File: src/rtl/riscv_biu_pkg.sv
// Shared AHB definitions for the riscv_biu bus interface unit.
// Holds the AHB transfer/response encodings, the HSIZE-aligned size type,
// the SINGLE burst constant and the address alignment check used to
// decide whether a request may reach the bus at all.
package riscv_biu_pkg;

    typedef enum logic [1:0] {
        HTRANS_IDLE   = 2'b00,
        HTRANS_BUSY   = 2'b01,
        HTRANS_NONSEQ = 2'b10,
        HTRANS_SEQ    = 2'b11
    } htrans_t;

    typedef enum logic [1:0] {
        HRESP_OKAY  = 2'b00,
        HRESP_ERROR = 2'b01,
        HRESP_RETRY = 2'b10,
        HRESP_SPLIT = 2'b11
    } hresp_t;

    typedef enum logic [2:0] {
        SIZE_BYTE  = 3'd0,
        SIZE_HALF  = 3'd1,
        SIZE_WORD  = 3'd2,
        SIZE_DWORD = 3'd3
    } biu_size_t;

    localparam logic [2:0] HBURST_SINGLE = 3'b000;

    // Only the three lowest address bits can matter for sizes up to a dword.
    // Sizes wider than the bus are always treated as misaligned.
    function automatic logic is_misaligned(input logic [2:0] adr_lo,
                                           input logic [2:0] size,
                                           input logic [2:0] max_size);
        logic [3:0] mask;
        if (size > max_size) begin
            return 1'b1;
        end
        mask = (4'b0001 << size) - 4'b0001;
        return |({1'b0, adr_lo} & mask);
    endfunction

endpackage

File: src/rtl/riscv_biu_rr_arbiter.sv
// Channel arbiter for riscv_biu_arb.
// Ports:
//   clk, rst_n : clock, asynchronous active-low reset
//   elig       : per-channel eligible vector
//   accept     : the current winner was taken this cycle (advances pointer)
//   gnt        : one-hot winner
//   gnt_idx    : binary index of the winner
//   gnt_vld    : a winner exists
// ARB_RR=0 gives fixed priority (channel 0 highest); ARB_RR=1 searches
// from a rotating pointer that moves past each accepted winner.
module riscv_biu_rr_arbiter #(
    parameter int NCH    = 2,
    parameter int ARB_RR = 0,
    localparam int IDX_W = (NCH > 1) ? $clog2(NCH) : 1
) (
    input  logic             clk,
    input  logic             rst_n,
    input  logic [NCH-1:0]   elig,
    input  logic             accept,
    output logic [NCH-1:0]   gnt,
    output logic [IDX_W-1:0] gnt_idx,
    output logic             gnt_vld
);
    import riscv_biu_pkg::*;

    logic [IDX_W-1:0] ptr_q, ptr_d;
    int               start_idx;
    int               cand;

    always_comb begin
        gnt       = '0;
        gnt_idx   = '0;
        gnt_vld   = 1'b0;
        cand      = 0;
        start_idx = (ARB_RR != 0) ? int'(ptr_q) : 0;
        for (int i = 0; i < NCH; i++) begin
            cand = start_idx + i;
            if (cand >= NCH) begin
                cand = cand - NCH;
            end
            if (!gnt_vld && elig[cand]) begin
                gnt_vld   = 1'b1;
                gnt[cand] = 1'b1;
                gnt_idx   = IDX_W'(cand);
            end
        end
    end

    always_comb begin
        ptr_d = ptr_q;
        if (accept && gnt_vld) begin
            ptr_d = (int'(gnt_idx) == NCH - 1) ? '0 : gnt_idx + IDX_W'(1);
        end
    end

    always_ff @(posedge clk or negedge rst_n) begin
        if (!rst_n) begin
            ptr_q <= '0;
        end else begin
            ptr_q <= ptr_d;
        end
    end

endmodule

File: src/rtl/riscv_biu_arb.sv
// Multi-channel AHB bus interface unit.
// Merges NCH core-side request channels onto one AHB master port using
// single NONSEQ transfers with overlapped address/data phases.
// Ports:
//   hclk, hreset_n            : clock, asynchronous active-low reset
//   ch_req/we/size/adr/d      : per-channel request (held until ch_ack)
//   ch_q, ch_ack, ch_err      : shared read data, per-channel ack/error pulse
//   hbusreq, hgrant           : AHB bus request / grant
//   haddr..hmasterlock        : AHB master address/control/write data
//   hready, hrdata, hresp     : AHB slave response
module riscv_biu_arb #(
    parameter int         XLEN      = 32,
    parameter int         NCH       = 2,
    parameter int         ARB_RR    = 0,
    parameter logic [3:0] HPROT_VAL = 4'b0011
) (
    input  logic                hclk,
    input  logic                hreset_n,
    input  logic [NCH-1:0]      ch_req,
    input  logic [NCH-1:0]      ch_we,
    input  logic [3*NCH-1:0]    ch_size,
    input  logic [XLEN*NCH-1:0] ch_adr,
    input  logic [XLEN*NCH-1:0] ch_d,
    output logic [XLEN-1:0]     ch_q,
    output logic [NCH-1:0]      ch_ack,
    output logic [NCH-1:0]      ch_err,
    output logic                hbusreq,
    input  logic                hgrant,
    output logic [XLEN-1:0]     haddr,
    output logic [1:0]          htrans,
    output logic [2:0]          hsize,
    output logic [2:0]          hburst,
    output logic [3:0]          hprot,
    output logic                hwrite,
    output logic [XLEN-1:0]     hwdata,
    output logic                hmasterlock,
    input  logic                hready,
    input  logic [XLEN-1:0]     hrdata,
    input  logic [1:0]          hresp
);
    import riscv_biu_pkg::*;

    localparam int        IDX_W    = (NCH > 1) ? $clog2(NCH) : 1;
    localparam biu_size_t MAX_SIZE = (XLEN == 64) ? SIZE_DWORD : SIZE_WORD;

    htrans_t          htrans_q, htrans_d;
    logic [XLEN-1:0]  haddr_q, haddr_d;
    logic [2:0]       hsize_q, hsize_d;
    logic             hwrite_q, hwrite_d;
    logic [XLEN-1:0]  hwdata_q, hwdata_d;
    logic             hbusreq_q, hbusreq_d;
    logic [NCH-1:0]   ack_q, ack_d;
    logic [NCH-1:0]   err_q, err_d;
    logic [XLEN-1:0]  q_q, q_d;
    logic [NCH-1:0]   busy_q, busy_d;
    // Channel and write data belonging to the address phase on the bus.
    logic [IDX_W-1:0] ap_ch_q, ap_ch_d;
    logic [XLEN-1:0]  ap_wdata_q, ap_wdata_d;
    // Data phase currently in flight.
    logic             dp_vld_q, dp_vld_d;
    logic [IDX_W-1:0] dp_ch_q, dp_ch_d;
    logic             dp_we_q, dp_we_d;

    logic [NCH-1:0]   mis;
    logic [NCH-1:0]   elig;
    logic [NCH-1:0]   arb_elig;
    logic [NCH-1:0]   gnt;
    logic [IDX_W-1:0] gnt_idx;
    logic             gnt_vld;
    logic             accept;
    logic             resp_err;

    always_comb begin
        mis = '0;
        for (int k = 0; k < NCH; k++) begin
            mis[k] = is_misaligned(ch_adr[k*XLEN +: 3], ch_size[3*k +: 3], MAX_SIZE);
        end
    end

    assign elig     = ch_req & ~busy_q;
    // Without the bus, only misaligned requests can be retired (they never
    // touch the bus).
    assign arb_elig = hgrant ? elig : (elig & mis);
    assign accept   = hready & gnt_vld;
    // RETRY and SPLIT are folded into ERROR.
    assign resp_err = (hresp_t'(hresp) != HRESP_OKAY);

    riscv_biu_rr_arbiter #(
        .NCH    (NCH),
        .ARB_RR (ARB_RR)
    ) u_arb (
        .clk     (hclk),
        .rst_n   (hreset_n),
        .elig    (arb_elig),
        .accept  (accept),
        .gnt     (gnt),
        .gnt_idx (gnt_idx),
        .gnt_vld (gnt_vld)
    );

    always_comb begin
        htrans_d   = htrans_q;
        haddr_d    = haddr_q;
        hsize_d    = hsize_q;
        hwrite_d   = hwrite_q;
        hwdata_d   = hwdata_q;
        ap_ch_d    = ap_ch_q;
        ap_wdata_d = ap_wdata_q;
        dp_vld_d   = dp_vld_q;
        dp_ch_d    = dp_ch_q;
        dp_we_d    = dp_we_q;
        q_d        = q_q;
        ack_d      = '0;
        err_d      = '0;
        // A channel becomes eligible again the cycle after its ack.
        busy_d     = busy_q & ~ack_q;
        hbusreq_d  = (|(elig & ~mis)) | (htrans_q == HTRANS_NONSEQ);

        if (hready) begin
            if (dp_vld_q) begin
                ack_d[dp_ch_q] = 1'b1;
                err_d[dp_ch_q] = resp_err;
                if (!dp_we_q) begin
                    q_d = hrdata;
                end
            end
            // Address phase on the bus is accepted and becomes the data phase.
            dp_vld_d = (htrans_q == HTRANS_NONSEQ);
            if (htrans_q == HTRANS_NONSEQ) begin
                dp_ch_d  = ap_ch_q;
                dp_we_d  = hwrite_q;
                hwdata_d = ap_wdata_q;
            end
            htrans_d = HTRANS_IDLE;
            if (gnt_vld) begin
                busy_d = busy_d | gnt;
                if (mis[gnt_idx]) begin
                    ack_d[gnt_idx] = 1'b1;
                    err_d[gnt_idx] = 1'b1;
                end else begin
                    htrans_d   = HTRANS_NONSEQ;
                    haddr_d    = ch_adr[int'(gnt_idx)*XLEN +: XLEN];
                    hsize_d    = ch_size[int'(gnt_idx)*3 +: 3];
                    hwrite_d   = ch_we[gnt_idx];
                    ap_wdata_d = ch_d[int'(gnt_idx)*XLEN +: XLEN];
                    ap_ch_d    = gnt_idx;
                end
            end
        end else if (dp_vld_q && resp_err && (htrans_q == HTRANS_NONSEQ)) begin
            // First ERROR cycle: drop the pending address phase and let its
            // channel compete again.
            htrans_d        = HTRANS_IDLE;
            busy_d[ap_ch_q] = 1'b0;
        end
    end

    always_ff @(posedge hclk or negedge hreset_n) begin
        if (!hreset_n) begin
            htrans_q   <= HTRANS_IDLE;
            haddr_q    <= '0;
            hsize_q    <= '0;
            hwrite_q   <= 1'b0;
            hwdata_q   <= '0;
            hbusreq_q  <= 1'b0;
            ack_q      <= '0;
            err_q      <= '0;
            q_q        <= '0;
            busy_q     <= '0;
            ap_ch_q    <= '0;
            ap_wdata_q <= '0;
            dp_vld_q   <= 1'b0;
            dp_ch_q    <= '0;
            dp_we_q    <= 1'b0;
        end else begin
            htrans_q   <= htrans_d;
            haddr_q    <= haddr_d;
            hsize_q    <= hsize_d;
            hwrite_q   <= hwrite_d;
            hwdata_q   <= hwdata_d;
            hbusreq_q  <= hbusreq_d;
            ack_q      <= ack_d;
            err_q      <= err_d;
            q_q        <= q_d;
            busy_q     <= busy_d;
            ap_ch_q    <= ap_ch_d;
            ap_wdata_q <= ap_wdata_d;
            dp_vld_q   <= dp_vld_d;
            dp_ch_q    <= dp_ch_d;
            dp_we_q    <= dp_we_d;
        end
    end

    assign htrans      = htrans_q;
    assign haddr       = haddr_q;
    assign hsize       = hsize_q;
    assign hwrite      = hwrite_q;
    assign hwdata      = hwdata_q;
    assign hbusreq     = hbusreq_q;
    assign ch_ack      = ack_q;
    assign ch_err      = err_q;
    assign ch_q        = q_q;
    assign hburst      = HBURST_SINGLE;
    assign hprot       = HPROT_VAL;
    assign hmasterlock = 1'b0;

endmodule

File: config.mk
export PLATFORM = asap7
export DESIGN_NAME = riscv_biu_arb
export DESIGN_NICKNAME = d
export VERILOG_FILES = /design/src/rtl/riscv_biu_pkg.sv /design/src/rtl/riscv_biu_rr_arbiter.sv /design/src/rtl/riscv_biu_arb.sv
export SDC_FILE = /design/constraint.sdc
export NUM_CORES = 1
export LEC_CHECK = 0
export BUFFER_PORTS_ARGS = -buffer_cell BUFx4_ASAP7_75t_R
export CORE_MARGIN = 1.2
export CORE_UTILIZATION = 52
export CORNER = TC
export DETAILED_ROUTE_END_ITERATION = 6
export PLACE_DENSITY_LB_ADDON = 0.15
export SLEW_MARGIN = 5
export SYNTH_ARGS = -nofsm -noshare
export SYNTH_HDL_FRONTEND = slang
export SYNTH_HIERARCHICAL = 1
export SYNTH_MINIMUM_KEEP_SIZE = 0
export SYNTH_SLANG_ARGS = --single-unit
File: constraint.sdc
# times in ps, capacitances in fF
create_clock -name hclk -period 410 [get_ports hclk]
set_input_delay 61.5 -clock hclk [delete_from_list [all_inputs] [get_ports hclk]]
set_output_delay 61.5 -clock hclk [all_outputs]
set_load 5 [all_outputs]
File: asap7_excerpts/config.mk
# Excerpt of asap7/config.mk
# A value set with ?= is a default, which the design's own settings replace.
export DONT_USE_CELLS          = *x1p*_ASAP7* *xp*_ASAP7*
export DONT_USE_CELLS          += SDF* ICG*
export IO_PLACER_H             ?= M4
export IO_PLACER_V             ?= M5
export MIN_ROUTING_LAYER       ?= M2
export MIN_CLK_ROUTING_LAYER   ?= M4
export MAX_ROUTING_LAYER       ?= M7
File: asap7_excerpts/tech.lef
# Excerpt of asap7/lef/asap7_tech_1x_201209.lef
LAYER M2
  TYPE ROUTING ;
  DIRECTION HORIZONTAL ;
  WIDTH 0.018 ;
  PITCH 0.045 0.036 ;
END M2
LAYER M3
  TYPE ROUTING ;
  DIRECTION VERTICAL ;
  PITCH 0.036 ;
  WIDTH 0.018 ;
END M3
LAYER M4
  TYPE ROUTING ;
  DIRECTION HORIZONTAL ;
  PITCH 0.048 ;
  WIDTH 0.024 ;
END M4
LAYER M5
  TYPE ROUTING ;
  DIRECTION VERTICAL ;
  PITCH 0.048 ;
  WIDTH 0.024 ;
END M5
LAYER M6
  TYPE ROUTING ;
  DIRECTION HORIZONTAL ;
  PITCH 0.064 ;
  WIDTH 0.032 ;
END M6
LAYER M7
  TYPE ROUTING ;
  DIRECTION VERTICAL ;
  PITCH 0.064 ;
  WIDTH 0.032 ;
  TYPE ROUTING ;
  DIRECTION VERTICAL ;
END M7
# Excerpt of asap7/lef/asap7sc7p5t_28_R_1x_220121a.lef
SITE asap7sc7p5t
  CLASS CORE ;
  SIZE 0.054 BY 0.270 ;
END asap7sc7p5t
File: asap7_excerpts/setRC.tcl
# Excerpt of asap7/setRC.tcl
# Resistance in kohm and capacitance in fF, per um of wire. Final timing uses extracted values instead.
set_layer_rc -layer M2 -resistance 4.62311E-02 -capacitance 1.84542E-01
set_layer_rc -layer M3 -resistance 3.63251E-02 -capacitance 1.53955E-01
set_layer_rc -layer M4 -resistance 2.03083E-02 -capacitance 1.89434E-01
set_layer_rc -layer M5 -resistance 1.93005E-02 -capacitance 1.71593E-01
set_layer_rc -layer M6 -resistance 1.18619E-02 -capacitance 1.76146E-01
set_layer_rc -layer M7 -resistance 1.25311E-02 -capacitance 1.47030E-01
set_wire_rc -signal -resistance 3.23151E-02 -capacitance 1.73323E-01
set_wire_rc -clock -resistance 5.13971E-02 -capacitance 1.44549E-01
File: asap7_excerpts/cells.lib
/* Parts of the Liberty data used for synthesis and timing (excerpt, values as in the source).
   Cells: for some kinds of gate, the type with the most instances after synthesis of run 1. Some
   cells of the worst setup path after layout of run 1 are included. Some of that path's arcs have
   their delay table, in full. Units and nominal conditions, the same in each file, are given once.
   Everything else is left out. */
/* asap7/lib/NLDM/asap7sc7p5t_AO_RVT_TT_nldm_211120.lib.gz */
library (asap7sc7p5t_AO_RVT_TT_nldm_211120) {
  delay_model : table_lookup;
  capacitive_load_unit (1,ff);
  leakage_power_unit : "1pW";
  time_unit : "1ps";
  voltage_unit : "1V";
  input_threshold_pct_fall : 50;
  input_threshold_pct_rise : 50;
  nom_temperature : 25;
  nom_voltage : 0.7;
  output_threshold_pct_fall : 50;
  output_threshold_pct_rise : 50;
  slew_lower_threshold_pct_fall : 10;
  slew_lower_threshold_pct_rise : 10;
  slew_upper_threshold_pct_fall : 90;
  slew_upper_threshold_pct_rise : 90;
  operating_conditions (PVT_0P7V_25C) {
    process : 1;
    temperature : 25;
    voltage : 0.7;
  }
  cell (AO21x1_ASAP7_75t_R) {
    area : 0.08748;
    leakage_power () {
      value : 121.333;
    }
    pin (Y) {
      direction : output;
      function : "(A1 * A2) + (B)";
    }
    pin (A1) {
      direction : input;
      capacitance : 0.556025;
    }
    pin (A2) {
      direction : input;
      capacitance : 0.57002;
    }
    pin (B) {
      direction : input;
      capacitance : 0.570737;
    }
  }
}
/* asap7/lib/NLDM/asap7sc7p5t_INVBUF_RVT_TT_nldm_220122.lib.gz */
library (asap7sc7p5t_INVBUF_RVT_TT_nldm_211120) {
  lu_table_template (delay_template_7x7_x1) {
    variable_1 : input_net_transition;
    variable_2 : total_output_net_capacitance;
  }
  cell (BUFx6f_ASAP7_75t_R) {
    area : 0.1458;
    pin (Y) {
      direction : output;
      function : "A";
      timing () {
        related_pin : "A";
        timing_sense : positive_unate;
        timing_type : combinational;
        cell_rise (delay_template_7x7_x1) {
          index_1 ("5, 10, 20, 40, 80, 160, 320");
          index_2 ("2.88, 5.76, 11.52, 23.04, 46.08, 92.16, 184.32");
          values ( \
            "14.6889, 17.1104, 21.3629, 29.3102, 44.8283, 75.684, 137.297", \
            "16.4199, 18.8364, 23.095, 31.0416, 46.5694, 77.4367, 139.047", \
            "19.7255, 22.1322, 26.3731, 34.3126, 49.7557, 80.5637, 142.182", \
            "24.7103, 27.1907, 31.4782, 39.4574, 54.9336, 85.8037, 147.427", \
            "31.5073, 34.1041, 38.4662, 46.4557, 61.9693, 92.7839, 154.335", \
            "40.4254, 43.3018, 47.886, 55.9021, 71.342, 102.21, 164.215", \
            "51.7087, 55.0676, 60.1395, 68.4044, 83.7605, 114.497, 176.085" \
          );
        }
      }
    }
    pin (A) {
      direction : input;
      capacitance : 1.20287;
    }
  }
  cell (INVx1_ASAP7_75t_R) {
    area : 0.04374;
    leakage_power () {
      value : 51.1588;
    }
    pin (Y) {
      direction : output;
      function : "!A";
    }
    pin (A) {
      direction : input;
      capacitance : 0.619928;
    }
  }
}
/* asap7/lib/NLDM/asap7sc7p5t_OA_RVT_TT_nldm_211120.lib.gz */
library (asap7sc7p5t_OA_RVT_TT_nldm_211120) {
  lu_table_template (delay_template_7x7_x1) {
    variable_1 : input_net_transition;
    variable_2 : total_output_net_capacitance;
  }
  cell (OA21x2_ASAP7_75t_R) {
    area : 0.10206;
    leakage_power () {
      value : 177.822;
    }
    pin (Y) {
      direction : output;
      function : "(A1 * B) + (A2 * B)";
      timing () {
        related_pin : "A1";
        timing_sense : positive_unate;
        timing_type : combinational;
        cell_fall (delay_template_7x7_x1) {
          index_1 ("5, 10, 20, 40, 80, 160, 320");
          index_2 ("1.44, 2.88, 5.76, 11.52, 23.04, 46.08, 92.16");
          values ( \
            "23.8591, 27.3456, 33.0815, 43.1277, 62.1637, 99.7438, 174.61", \
            "25.1168, 28.5936, 34.3381, 44.4101, 63.4601, 101.034, 175.903", \
            "27.6404, 31.1131, 36.8611, 46.9376, 66.0017, 103.549, 178.44", \
            "32.2388, 35.7356, 41.5246, 51.5884, 70.4543, 108.009, 182.874", \
            "39.1001, 42.8197, 48.804, 59.0562, 78.017, 115.582, 190.418", \
            "49.133, 53.105, 59.41, 69.9982, 89.3092, 126.96, 201.885", \
            "63.2581, 67.6833, 74.4906, 85.5832, 104.962, 142.539, 217.486" \
          );
        }
      }
    }
    pin (A1) {
      direction : input;
      capacitance : 0.554684;
    }
    pin (A2) {
      direction : input;
      capacitance : 0.584891;
    }
    pin (B) {
      direction : input;
      capacitance : 0.572654;
    }
  }
}
/* asap7/lib/NLDM/asap7sc7p5t_SEQ_RVT_TT_nldm_220123.lib */
library (asap7sc7p5t_SEQ_RVT_TT_nldm_220123) {
  cell (DFFASRHQNx1_ASAP7_75t_R) {
    area : 0.37908;
    leakage_power () {
      value : 288.555;
    }
    pin (QN) {
      direction : output;
      function : "IQN";
    }
    pin (CLK) {
      direction : input;
      capacitance : 0.462899;
    }
    pin (D) {
      direction : input;
      capacitance : 0.561679;
    }
    pin (RESETN) {
      direction : input;
      capacitance : 0.73979;
    }
    pin (SETN) {
      direction : input;
      capacitance : 1.07945;
    }
    ff (IQN,IQNN) {
      clear : "!SETN";
      clocked_on : "CLK";
      next_state : "!D";
      preset : "!RESETN";
    }
  }
}
/* asap7/lib/NLDM/asap7sc7p5t_SIMPLE_RVT_TT_nldm_211120.lib.gz */
library (asap7sc7p5t_SIMPLE_RVT_TT_nldm_211120) {
  lu_table_template (delay_template_7x7_x1) {
    variable_1 : input_net_transition;
    variable_2 : total_output_net_capacitance;
  }
  cell (AND2x2_ASAP7_75t_R) {
    area : 0.08748;
    leakage_power () {
      value : 149.786;
    }
    pin (Y) {
      direction : output;
      function : "(A * B)";
    }
    pin (A) {
      direction : input;
      capacitance : 0.483326;
    }
    pin (B) {
      direction : input;
      capacitance : 0.526322;
    }
  }
  cell (AND3x1_ASAP7_75t_R) {
    area : 0.08748;
    pin (Y) {
      direction : output;
      function : "(A * B * C)";
      timing () {
        related_pin : "C";
        timing_sense : positive_unate;
        timing_type : combinational;
        cell_fall (delay_template_7x7_x1) {
          index_1 ("5, 10, 20, 40, 80, 160, 320");
          index_2 ("0.72, 1.44, 2.88, 5.76, 11.52, 23.04, 46.08");
          values ( \
            "15.2217, 17.9227, 22.8361, 32.3047, 51.0386, 88.4037, 163.031", \
            "17.0598, 19.7513, 24.6789, 34.1354, 52.8242, 90.1979, 164.866", \
            "20.4921, 23.1757, 28.1149, 37.596, 56.3429, 93.7186, 168.351", \
            "25.9776, 28.7748, 33.8401, 43.3522, 62.1222, 99.5001, 174.129", \
            "33.5416, 36.483, 41.5734, 51.1135, 69.9449, 107.366, 182.001", \
            "43.6568, 46.8735, 52.1871, 61.8455, 80.6515, 118.115, 192.813", \
            "57.1916, 60.8755, 66.6782, 76.5294, 95.3139, 132.64, 207.373" \
          );
        }
      }
    }
    pin (A) {
      direction : input;
      capacitance : 0.589755;
    }
    pin (B) {
      direction : input;
      capacitance : 0.553015;
    }
    pin (C) {
      direction : input;
      capacitance : 0.55229;
    }
  }
}
# After elaboration in Yosys (flattened, before gate mapping)
# Index checks and enable logic that the tools add are counted.
[totals]
ff_bits = 145
inputBits = 176
output_inout_bits = 115
[classes]
n_addsub = 2
mul = 1
n_lt_le_gt_ge = 8
n_eq_ne = 1
shifts = 5
mux = 37
bitwise = 18
reduce_logical = 15
[ops]
columns = ["cell", "n"]
rows = [
  ["$shiftx 64x7->32", 2],
  ["$mux 2", 18],
  ["$mux 1", 16],
  ["$and 2x2->2", 6],
  ["$and 3x4->4", 2],
  ["$not 2->2", 4],
  ["$reduce_or 4->1", 2],
  ["$shl 1x3->4 const A", 2],
  ["$sub 4x1->4 const B", 2],
  ["$gt 3x2->1 const B", 2],
  ["$logic_and 1x1->1", 6],
  ["$lt 1x2->1 const B", 3],
  ["$or 2x2->2", 3],
  ["$reduce_and 3->1", 2],
  ["$shiftx 6x4->3", 1],
  ["$reduce_bool 2->1", 2],
  ["$demux 1 s1", 3],
  ["$ge 1x1->1 const B", 3],
  ["$mul 1x2->3 const B", 1],
  ["$eq 2x2->1 const B", 1],
  ["$not 1->1", 2],
  ["$reduce_and 2->1", 1],
  ["$reduce_or 2->1", 1],
  ["$logic_not 1->1", 1],
  ["$or 1x1->1", 1],
]

# Logic depth before layout (Yosys ltp)
# Gate-level depths: netlist of run 1.
[depth]
depth_word = 19
ltp_mapped = 13

# By module
# The synthesis of run 1 kept the hierarchy.
[modules_own_cells]
columns = ["module", "n_inst", "cells_each", "area_each_um2"]
rows = [
  ["riscv_biu_arb", 1, 811, 109.627],
  ["riscv_biu_rr_arbiter", 1, 5, 0.525],
]

# Worst setup path before layout of run 1
# OpenSTA, ideal clock, no wires.
[synth_timing]
kind = "input-to-reg"
from = "in ch_size[0]"
to = "reg haddr_q[29], in the netlist haddr[29]"
setup_ps = 19.0
t_arrival_ps = 356.2
required_time_ps = 391.0
path_slack_ps = 34.9
stages = 12
path_buffers = 2
path_cell_list = "OA21x2 > OA22x2 > OR3x1 > AND3x1 > INVx2 > AND2x4 > INVx1 > OA211x2 > BUFx6f > NOR3x2 > BUFx2 > OA21x2"
[synth_between]
elab_chain_cells = 15
word_cells_on_any_way = 19
classes_between = "add/sub: 1; order compare: 1; shift: 2; mux: 8; bitwise: 3; reduce/logical: 4"
[synth_lines]
columns = ["item", "line", "text"]
rows = [
  ["from (decl)", "riscv_biu_arb.sv:21", "input logic [3*NCH-1:0] ch_size,"],
  ["$shl 1x3->4", "riscv_biu_pkg.sv:39", "mask = (4'b0001 << size) - 4'b0001;"],
  ["$sub 4x1->4", "riscv_biu_pkg.sv:39", ""],
  ["$and 3x4->4", "riscv_biu_pkg.sv:40", "return |({1'b0, adr_lo} & mask);"],
  ["$reduce_or 4->1", "riscv_biu_pkg.sv:40", ""],
  ["$mux 1 (*)", "riscv_biu_pkg.sv:39", ""],
  ["$and 2x2->2 (*)", "riscv_biu_arb.sv:83", "assign arb_elig = hgrant ? elig : (elig & mis);"],
  ["$mux 2 (*)", "riscv_biu_arb.sv:83", ""],
  ["net arb_elig[0]", "riscv_biu_arb.sv:66", "logic [NCH-1:0] arb_elig;"],
  ["$mux 1 (*)", "riscv_biu_rr_arbiter.sv:41", "if (!gnt_vld && elig[cand]) begin"],
  ["$logic_not 1->1 (*)", "riscv_biu_rr_arbiter.sv:41", ""],
  ["$logic_and 1x1->1 (*)", "riscv_biu_rr_arbiter.sv:41", ""],
  ["$mux 1 (*)", "riscv_biu_rr_arbiter.sv:41", ""],
  ["net gnt_idx", "riscv_biu_arb.sv:68", "logic [IDX_W-1:0] gnt_idx;"],
  ["branches (longest 4 deep; another with $shiftx 64x7->32)", "--", ""],
  ["to (signal assigned)", "riscv_biu_arb.sv:176", "haddr_q <= haddr_d;"],
  ["to (decl)", "riscv_biu_arb.sv:47", "logic [XLEN-1:0] haddr_q, haddr_d;"],
]
# Mark *: on every way through the listed nets, which the timed path passes. The select of a mux whose other input is x is not followed.
# A chain may end at the register's enable or synchronous reset.

# Worst setup path in the final report of run 1
[layout_timing]
from = "in ch_size[0]"
to = "reg ap_wdata_q[20]"
[layout_between]
elab_chain_cells = 15
word_cells_on_any_way = 19
classes_between = "add/sub: 1; order compare: 1; shift: 2; mux: 8; bitwise: 3; reduce/logical: 4"
[layout_lines]
columns = ["item", "line", "text"]
rows = [
  ["$shl 1x3->4", "riscv_biu_pkg.sv:39", ""],
  ["$sub 4x1->4", "riscv_biu_pkg.sv:39", ""],
  ["$and 3x4->4", "riscv_biu_pkg.sv:40", ""],
  ["$reduce_or 4->1", "riscv_biu_pkg.sv:40", ""],
  ["$mux 1 (*)", "riscv_biu_pkg.sv:39", ""],
  ["$and 2x2->2 (*)", "riscv_biu_arb.sv:83", ""],
  ["$mux 2 (*)", "riscv_biu_arb.sv:83", ""],
  ["net arb_elig[0]", "riscv_biu_arb.sv:66", ""],
  ["$mux 1 (*)", "riscv_biu_rr_arbiter.sv:41", ""],
  ["$logic_not 1->1 (*)", "riscv_biu_rr_arbiter.sv:41", ""],
  ["$logic_and 1x1->1 (*)", "riscv_biu_rr_arbiter.sv:41", ""],
  ["$mux 1 (*)", "riscv_biu_rr_arbiter.sv:41", ""],
  ["net gnt_idx", "riscv_biu_arb.sv:68", ""],
  ["branches (longest 4 deep; another with $shiftx 64x7->32)", "--", ""],
  ["to (signal assigned)", "riscv_biu_arb.sv:186", "ap_wdata_q <= ap_wdata_d;"],
  ["to (decl)", "riscv_biu_arb.sv:58", "logic [XLEN-1:0] ap_wdata_q, ap_wdata_d;"],
]
# Marks and branches as above.

# The excerpt's cells in the synthesized netlist of run 1
[synth_cells_by_type]
columns = ["lib_cell", "n", "total_area_um2"]
rows = [
  ["INVx1", 148, 6.474],
  ["DFFASRHQNx1", 144, 54.588],
  ["OA21x2", 112, 11.431],
  ["AND2x2", 101, 8.835],
  ["AO21x1", 97, 8.486],
  ["AND3x1", 4, 0.350],
  ["BUFx6f", 2, 0.292],
  ["types not in the excerpt (18)", 208, 19.698],
  ["total", 816, 110.152],
]

# Slew, load and delay along the final worst setup path of run 1
# Loads are pin plus wire capacitance. Wire resistance can move a delay away from a plain table lookup.
[layout_path_start]
kind = "input-to-reg"
input_arrival_ps = 61.5
[layout_path_arcs]
columns = ["lib_cell", "pins", "edge_in_out", "input_wire_delay_ps", "input_transition_ps", "fanout", "load_cap_fF", "arc_delay_ps"]
rows = [
  ["BUFx4", "A->Y", "fall->fall", 0.0, 0.1, 4, 3.08, 24.7],
  ["OA21x2", "A1->Y", "fall->fall", 0.7, 13.8, 2, 1.15, 25.4],
  ["OA22x2", "B1->Y", "fall->fall", 0.1, 10.2, 2, 2.00, 28.8],
  ["OR3x1", "C->Y", "fall->fall", 0.2, 14.2, 1, 0.60, 29.4],
  ["AND3x1", "C->Y", "fall->fall", 0.0, 10.9, 3, 2.94, 25.1],
  ["INVx2", "A->Y", "fall->rise", 0.1, 24.0, 1, 1.04, 10.7],
  ["AND2x4", "B->Y", "rise->rise", 0.1, 11.2, 4, 3.94, 21.8],
  ["INVx2", "A->Y", "rise->fall", 0.1, 14.3, 2, 1.84, 9.1],
  ["OA211x2", "C->Y", "fall->fall", 0.1, 9.8, 6, 8.00, 52.6],
  ["NOR3x2", "A->Y", "fall->rise", 1.0, 39.4, 2, 2.59, 19.8],
  ["BUFx6f", "A->Y", "rise->rise", 0.2, 26.2, 38, 29.16, 29.7],
  ["OA21x2", "A2->Y", "rise->rise", 21.2, 81.3, 1, 0.85, 36.1],
]
[layout_path_end]
t_arrival_ps = 398.3
required_time_ps = 468.8
path_slack_ps = 70.5

==> results of run 1 <==
## flip-flops by register name, summed over array words and instances (netlist names)
signal and cells:
ap_ch_q 1, busy_q 2, htrans 1, hbusreq 1, hwrite 1, ch_q 32
dp_ch_q 1, ch_err 2, hsize 3, dp_we_q 1, hwdata 32, ch_ack 2
haddr 32, dp_vld_q 1, ap_wdata_q 32
## power groups by stage
stage               clock network (µW)  logic, µW  registers [µW]
global placement                     0       1210             779
detailed placement                   0       1220             783
CTS                                382       1220             773
floorplan                            0        865             774
finish                             379       1210             773
global route                       396       1260             782
## path summary, 6_finish.rpt
path,slack [ps],start,to
max in group asynchronous,270,hreset_n,ap_wdata_q[5]
max reg2reg,83,busy_q[0],ap_wdata_q[20]
min,3,hreset_n,hwdata[14]
min reg2reg,59,hsize[2],hsize[2]
min in group hclk,14,hready,ch_ack[1]
max,70,ch_size[0],ap_wdata_q[20]
## metal layers
| layer | vias to the layer above | wire length (µm) |
|---|---|---|
| M1 | 3280 | - |
| M2 | 4566 | 905 |
| M3 | 693 | 1180 |
| M4 | 161 | 411 |
| M5 | 0 | 143 |
| M6 | 0 | 0 |
| M7 | - | 0 |
## area by class of cell
| type | instances | share of cell area |
|---|---|---|
| clock buffers | 19 | 0.0242 |
| clock inverters | 13 | 0.0114 |
| inverters | 148 | 0.0435 |
| multi-input cells | 449 | 0.285 |
| flip-flops and latches | 144 | 0.365 |
| well taps | 106 | 0.0207 |
| tie cells | 153 | 0.0447 |
| repair buffers | 298 | 0.206 |
## placed cells by master, fill, tap and decap left out
cell type     instances
AND2x2              101
INVx1               146
OA22x2                2
DFFASRHQNx1         144
NOR3x2                1
OR2x6                 1
CKINVDCx6p67          1
BUFx10               16
BUFx3                 7
OA21x2              112
CKINVDCx5p33          1
OAI21x1               2
BUFx8                 1
INVx2                 2
NOR3x1                1
AO32x1                2
AND2x4                1
INVx6                 2
INVx5                 3
OR2x2                 5
NOR2x1                5
OR3x1                43
AND3x1                4
TIEHIx1             146
BUFx6f               10
OA211x2               2
TIELOx1               7
INVx3                 2
AO21x1               97
OR4x1                67
INVx4                 4
NAND2x1               3
BUFx2                 1
BUFx4               282
## metrics by stage
step           area (µm²)  total power, µW  setup slack [ps]
6_report              150             2370              70.5
5_1_grt               150             2440              70.6
4_1_cts               150             2380              86.2
3_5_place_dp          144             2000              4.81
3_3_place_gp          144             1990              9.15
2_1_floorplan         117             1640              34.9
==> flow_summary.json, run 1 <==
{
  "status": "completed",
  "reg2reg_depth": 8,
  "fillers": 1176,
  "grt_pass1_vias": 8345,
  "cts_setup_buffers": 0,
  "p_sw_uw": 887,
  "drc_errors": 0,
  "path_cells": "BUFx4 -> OA21x2 -> OA22x2 -> OR3x1 -> AND3x1 -> INVx2 -> AND2x4 -> INVx2 -> OA211x2 -> NOR3x2 -> BUFx6f -> OA21x2",
  "maxCapViolCount": 0,
  "cts_sinks": 144,
  "multiInputGateArea_um2": 42.6,
  "slowest_delay_ps": 53,
  "seq_area_um2": 54.6,
  "rsz0062_at_grt": "no",
  "globalRoutem3Util": 0.209,
  "cts_tree": "built",
  "tightest_slew_ps": 254,
  "ctsRootBufferMaster": "BUFx4",
  "p_sw_frac": 0.375,
  "setup_viol": 0,
  "clock_path_buffers": 2,
  "finish.utilization": 0.722,
  "cp_max_fo": 38,
  "syn_to_final_growth_pct": 35.8,
  "dp_cells": 1298,
  "insertion_delay_ps": 84,
  "top_usage_layer": "M2",
  "die_x_um": 17.0,
  "grt_usage": 0.112,
  "yosysWarnings": 33,
  "initial_core_util": 0.532,
  "avgSynthCellArea_um2": 0.135,
  "drive_gt1_frac": 0.455,
  "postCtsHoldBufs": 0,
  "syn_inst": 815,
  "firstDrtPassIters": 4,
  "h-tree-depth": 4,
  "num_rows": 53,
  "vias_per_cell": 6.54,
  "numPortBuffers": 281,
  "pwr-share-clk": 0.160,
  "crit_family": "compound AO/OA/AOI/OAI gates",
  "cp_num_buf_inv": 4,
  "hold_viol": 0,
  "die_h_um": 17.0,
  "antenna_left": 0,
  "m4_usage": 0.0644,
  "cp.required_ps": 469,
  "p_int_uw": 1480,
  "cp.arrival_ps": 398,
  "critical_path_depth": 12,
  "slew_headroom": 0.207,
  "post-route-period-util": 0.828,
  "instances_no_fill": 1330,
  "p_seq_frac": 0.327,
  "io-pin-count": 291,
  "dieArea_um2": 287,
  "cp-start-kind": "primary input",
  "fin_setup_tns_ps": 0,
  "gp_congestion": 0.557,
  "power.density_mw_per_mm2": 15800,
  "leakagePower_uw": 0.118,
  "grt_first_pass_wirelength_um": 4140,
  "slowest_stage": "OA211x2",
  "grt_max_degree": 86,
  "antenna_cells": 0,
  "core_area_um2": 207,
  "routed_wl_um": 2640,
  "crit_path_end_kind": "flip-flop",
  "cts_made_buffers": 17,
  "comb_power_share": 0.513,
  "grt_use_m2": 0.245,
  "via_count": 8700,
  "drtIter0Drc": 186,
  "slew_violations": 0,
  "wl_per_cell_um": 1.98,
  "path_class": "in -> reg",
  "max-vdd-ir-drop_mv": 4.59,
  "hold-worst-slack_ps": 3.34,
  "layout_min_cycle_time_ps": 340,
  "cts.clk_slew.worst_paths_ps": 16,
  "timing.fmax_mhz": 2950,
  "cts.repair.resized": 0,
  "hpwlAfterDp_um": 1950,
  "skew_ps": 5.40,
  "synth_area_um2": 110,
  "grt_overflow": 0,
  "layout.nets": 1387,
  "min_path_type": "in -> async"
}
Note: power is estimated with default switching activity, not from simulation.
==> run 2: changes to the inputs <==
--- a/config.mk
+++ b/config.mk
@@ -7,7 +7,7 @@
 export LEC_CHECK = 0
 export BUFFER_PORTS_ARGS = -buffer_cell BUFx4_ASAP7_75t_R
 export CORE_MARGIN = 1.2
-export CORE_UTILIZATION = 52
+export CORE_UTILIZATION = 47
 export CORNER = TC
 export DETAILED_ROUTE_END_ITERATION = 6
 export PLACE_DENSITY_LB_ADDON = 0.15
==> constraint.sdc (replaced) <==
# times in ps, capacitances in fF
create_clock -name hclk -period 290 [get_ports hclk]
set_input_delay 43.5 -clock hclk [delete_from_list [all_inputs] [get_ports hclk]]
set_output_delay 43.5 -clock hclk [all_outputs]
set_load 5 [all_outputs]
==> run 2 against run 1 <==
The run now ends with setup timing unresolved. Core utilization fell by 4.1 points. Sequential share of layout area fell by 1.7 points. Critical path depth fell by 4. Count of clock-buffer cells in the layout did not move. Critical path type is now reg -> reg. Critical endpoint is now ap_wdata_q[2]. Largest cell class unchanged.
==> flow_summary.json, run 2 (synthesis gave the netlist of run 1 again) <==
{
  "status": "finished with violations",
  "violations": "setup timing",
  "path_class": "reg -> reg",
  "reg2reg_depth": 8,
  "slew_headroom": 0.628,
  "core_area_um2": 230,
  "grt_max_degree": 50,
  "rsz0062_at_grt": "yes",
  "grt_overflow": 0,
  "min_path_type": "in -> async",
  "crit_path_end_kind": "flip-flop",
  "cts.clk_slew.worst_paths_ps": 17,
  "power.density_mw_per_mm2": 22000,
  "maxCapViolCount": 0,
  "setup_slack_ps": -10.4,
  "numPortBuffers": 281,
  "hold_viol": 0,
  "cp_num_buf_inv": 3,
  "slew_violations": 0,
  "die_h_um": 17.7,
  "grt_first_pass_wirelength_um": 4350,
  "drtIter0Drc": 181,
  "hpwlAfterDp_um": 2040,
  "insertion_delay_ps": 84,
  "firstDrtPassIters": 4,
  "syn_to_final_growth_pct": 42.4,
  "reg2reg_from": "busy_q[0]",
  "vias_per_cell": 6.60,
  "drc_errors": 0,
  "num_rows": 56,
  "initial_core_util": 0.478,
  "io-pin-count": 291,
  "timing.fmax_mhz": 3330,
  "slowest_delay_ps": 66,
  "routed_wl_um": 2880,
  "fin_setup_tns_ps": -376,
  "cts_made_buffers": 17,
  "gp_congestion": 0.552,
  "cp-start-kind": "flip-flop",
  "leakagePower_uw": 0.131,
  "slowest_stage": "DFFASRHQNx1",
  "antenna_cells": 0,
  "skew_ps": 4.94,
  "layout_commonest_cell": "BUFx4",
  "fillers": 1267,
  "max-vdd-ir-drop_mv": 7.27,
  "rrSetupSlack_ps": -10,
  "setup_viol": 68,
  "dieArea_um2": 313,
  "crit_family": "simple AND/OR/NAND/NOR gates",
  "cts_sinks": 144,
  "cts_tree": "built",
  "h-tree-depth": 4,
  "clock_path_buffers": 2,
  "ctsRootBufferMaster": "BUFx4",
  "reg2reg_to": "ap_wdata_q[2]",
  "total_power_uw": 3450,
  "tightest_slew_ps": 119,
  "wl_per_cell_um": 2.07,
  "cp.arrival_ps": 375,
  "via_count": 9156,
  "cp_max_fo": 16,
  "antenna_left": 0,
  "grt_usage": 0.106,
  "die_x_um": 17.7,
  "grt_pass1_vias": 8360,
  "layout.nets": 1439,
  "post-route-period-util": 1.04,
  "cp.required_ps": 365,
  "path_cells": "AND3x2 -> INVx2 -> AND2x4 -> OA211x2 -> BUFx6f -> BUFx12f -> OR4x1 -> OA21x2",
  "drive_gt1_frac": 0.479,
  "final_cell_mix": "282 x BUFx4, 146 x INVx1, 146 x TIEHIx1",
  "layout_min_cycle_time_ps": 300
}
run 2: cell types whose count changed in the layout (fill, tap and decap cells not counted), sizes merged:
cell     previous run  this run
CKINVDC             2         1
BUF               317       369
INV               159       160
run 2: worst register-to-register path, delay by kind of cell (launching register included):
kind,cells,stage delay (ps)
AND/OR/NAND/NOR,3,104
AO/OA/AOI/OAI,2,67
flip-flops,1,66
buffers and inverters,3,56
run 2: what timing repair did:
item	4_1_cts	5_1_grt
pin swaps	0	17
cloned	0	5
setup endpoints to repair	55	70
setup buffers	0	7
resized for setup	3	34
hold buffers	3	16
endpoints found under the hold margin	31	16
run 2: area by class of cell:
| class | count | area (µm²) | share of cell area |
|---|---|---|---|
| clock buffer | 19 | 3.62 | 0.0231 |
| clock inverter | 13 | 1.50 | 0.00958 |
| inverter | 148 | 6.53 | 0.0417 |
| multi-input combinational | 449 | 43.2 | 0.276 |
| sequential | 144 | 54.6 | 0.348 |
| tap | 112 | 3.27 | 0.0208 |
| tie | 153 | 6.69 | 0.0427 |
| timing repair buffer | 350 | 37.4 | 0.238 |
run 2: per-stage QoR:
stage,std cells,utilization,worst slack [ps],instance area [µm²],hold WS (ps)
after floorplan,966,-,-48.0,117,22.3
after global placement,1325,0.638,-76.1,147,59.4
after detailed placement,1325,0.638,-74.2,147,59.8
after CTS,1360,0.662,-3.42,152,0.367
after global routing,1388,0.681,-12.4,157,0.261
final,1388,0.681,-10.4,157,1.67
run 2: metal layers:
metal | vias to the layer above | wire [µm] | track usage | share of wire
M1 | 3384 | - | - | -
M2 | 4892 | 1060 | 0.246 | 0.37
M3 | 706 | 1280 | 0.190 | 0.44
M4 | 170 | 364 | 0.0477 | 0.13
M5 | 2 | 176 | 0.0451 | 0.061
M6 | 2 | 0 | 0 | 0
M7 | - | 0 | 0 | 0
run 2: report_power, final:
part | leakage (µW) | switching, µW | total (µW) | internal [µW]
clock | 0.00694 | 262 | 543 | 282
combinational | 0.0974 | 942 | 1820 | 873
sequential | 0.0262 | 87.9 | 1090 | 1000
run 2: worst max path at each step:
stage	start	to	depth (start not counted)
2_1_floorplan	ch_size[0]	haddr[29]	13
3_3_place_gp	ch_adr[32]	ap_ch_q	10
3_5_place_dp	ch_adr[1]	ap_wdata_q[20]	12
4_1_cts	busy_q[0]	ap_wdata_q[13]	7
5_1_grt	busy_q[0]	ap_wdata_q[3]	9
6_report	busy_q[0]	ap_wdata_q[2]	8
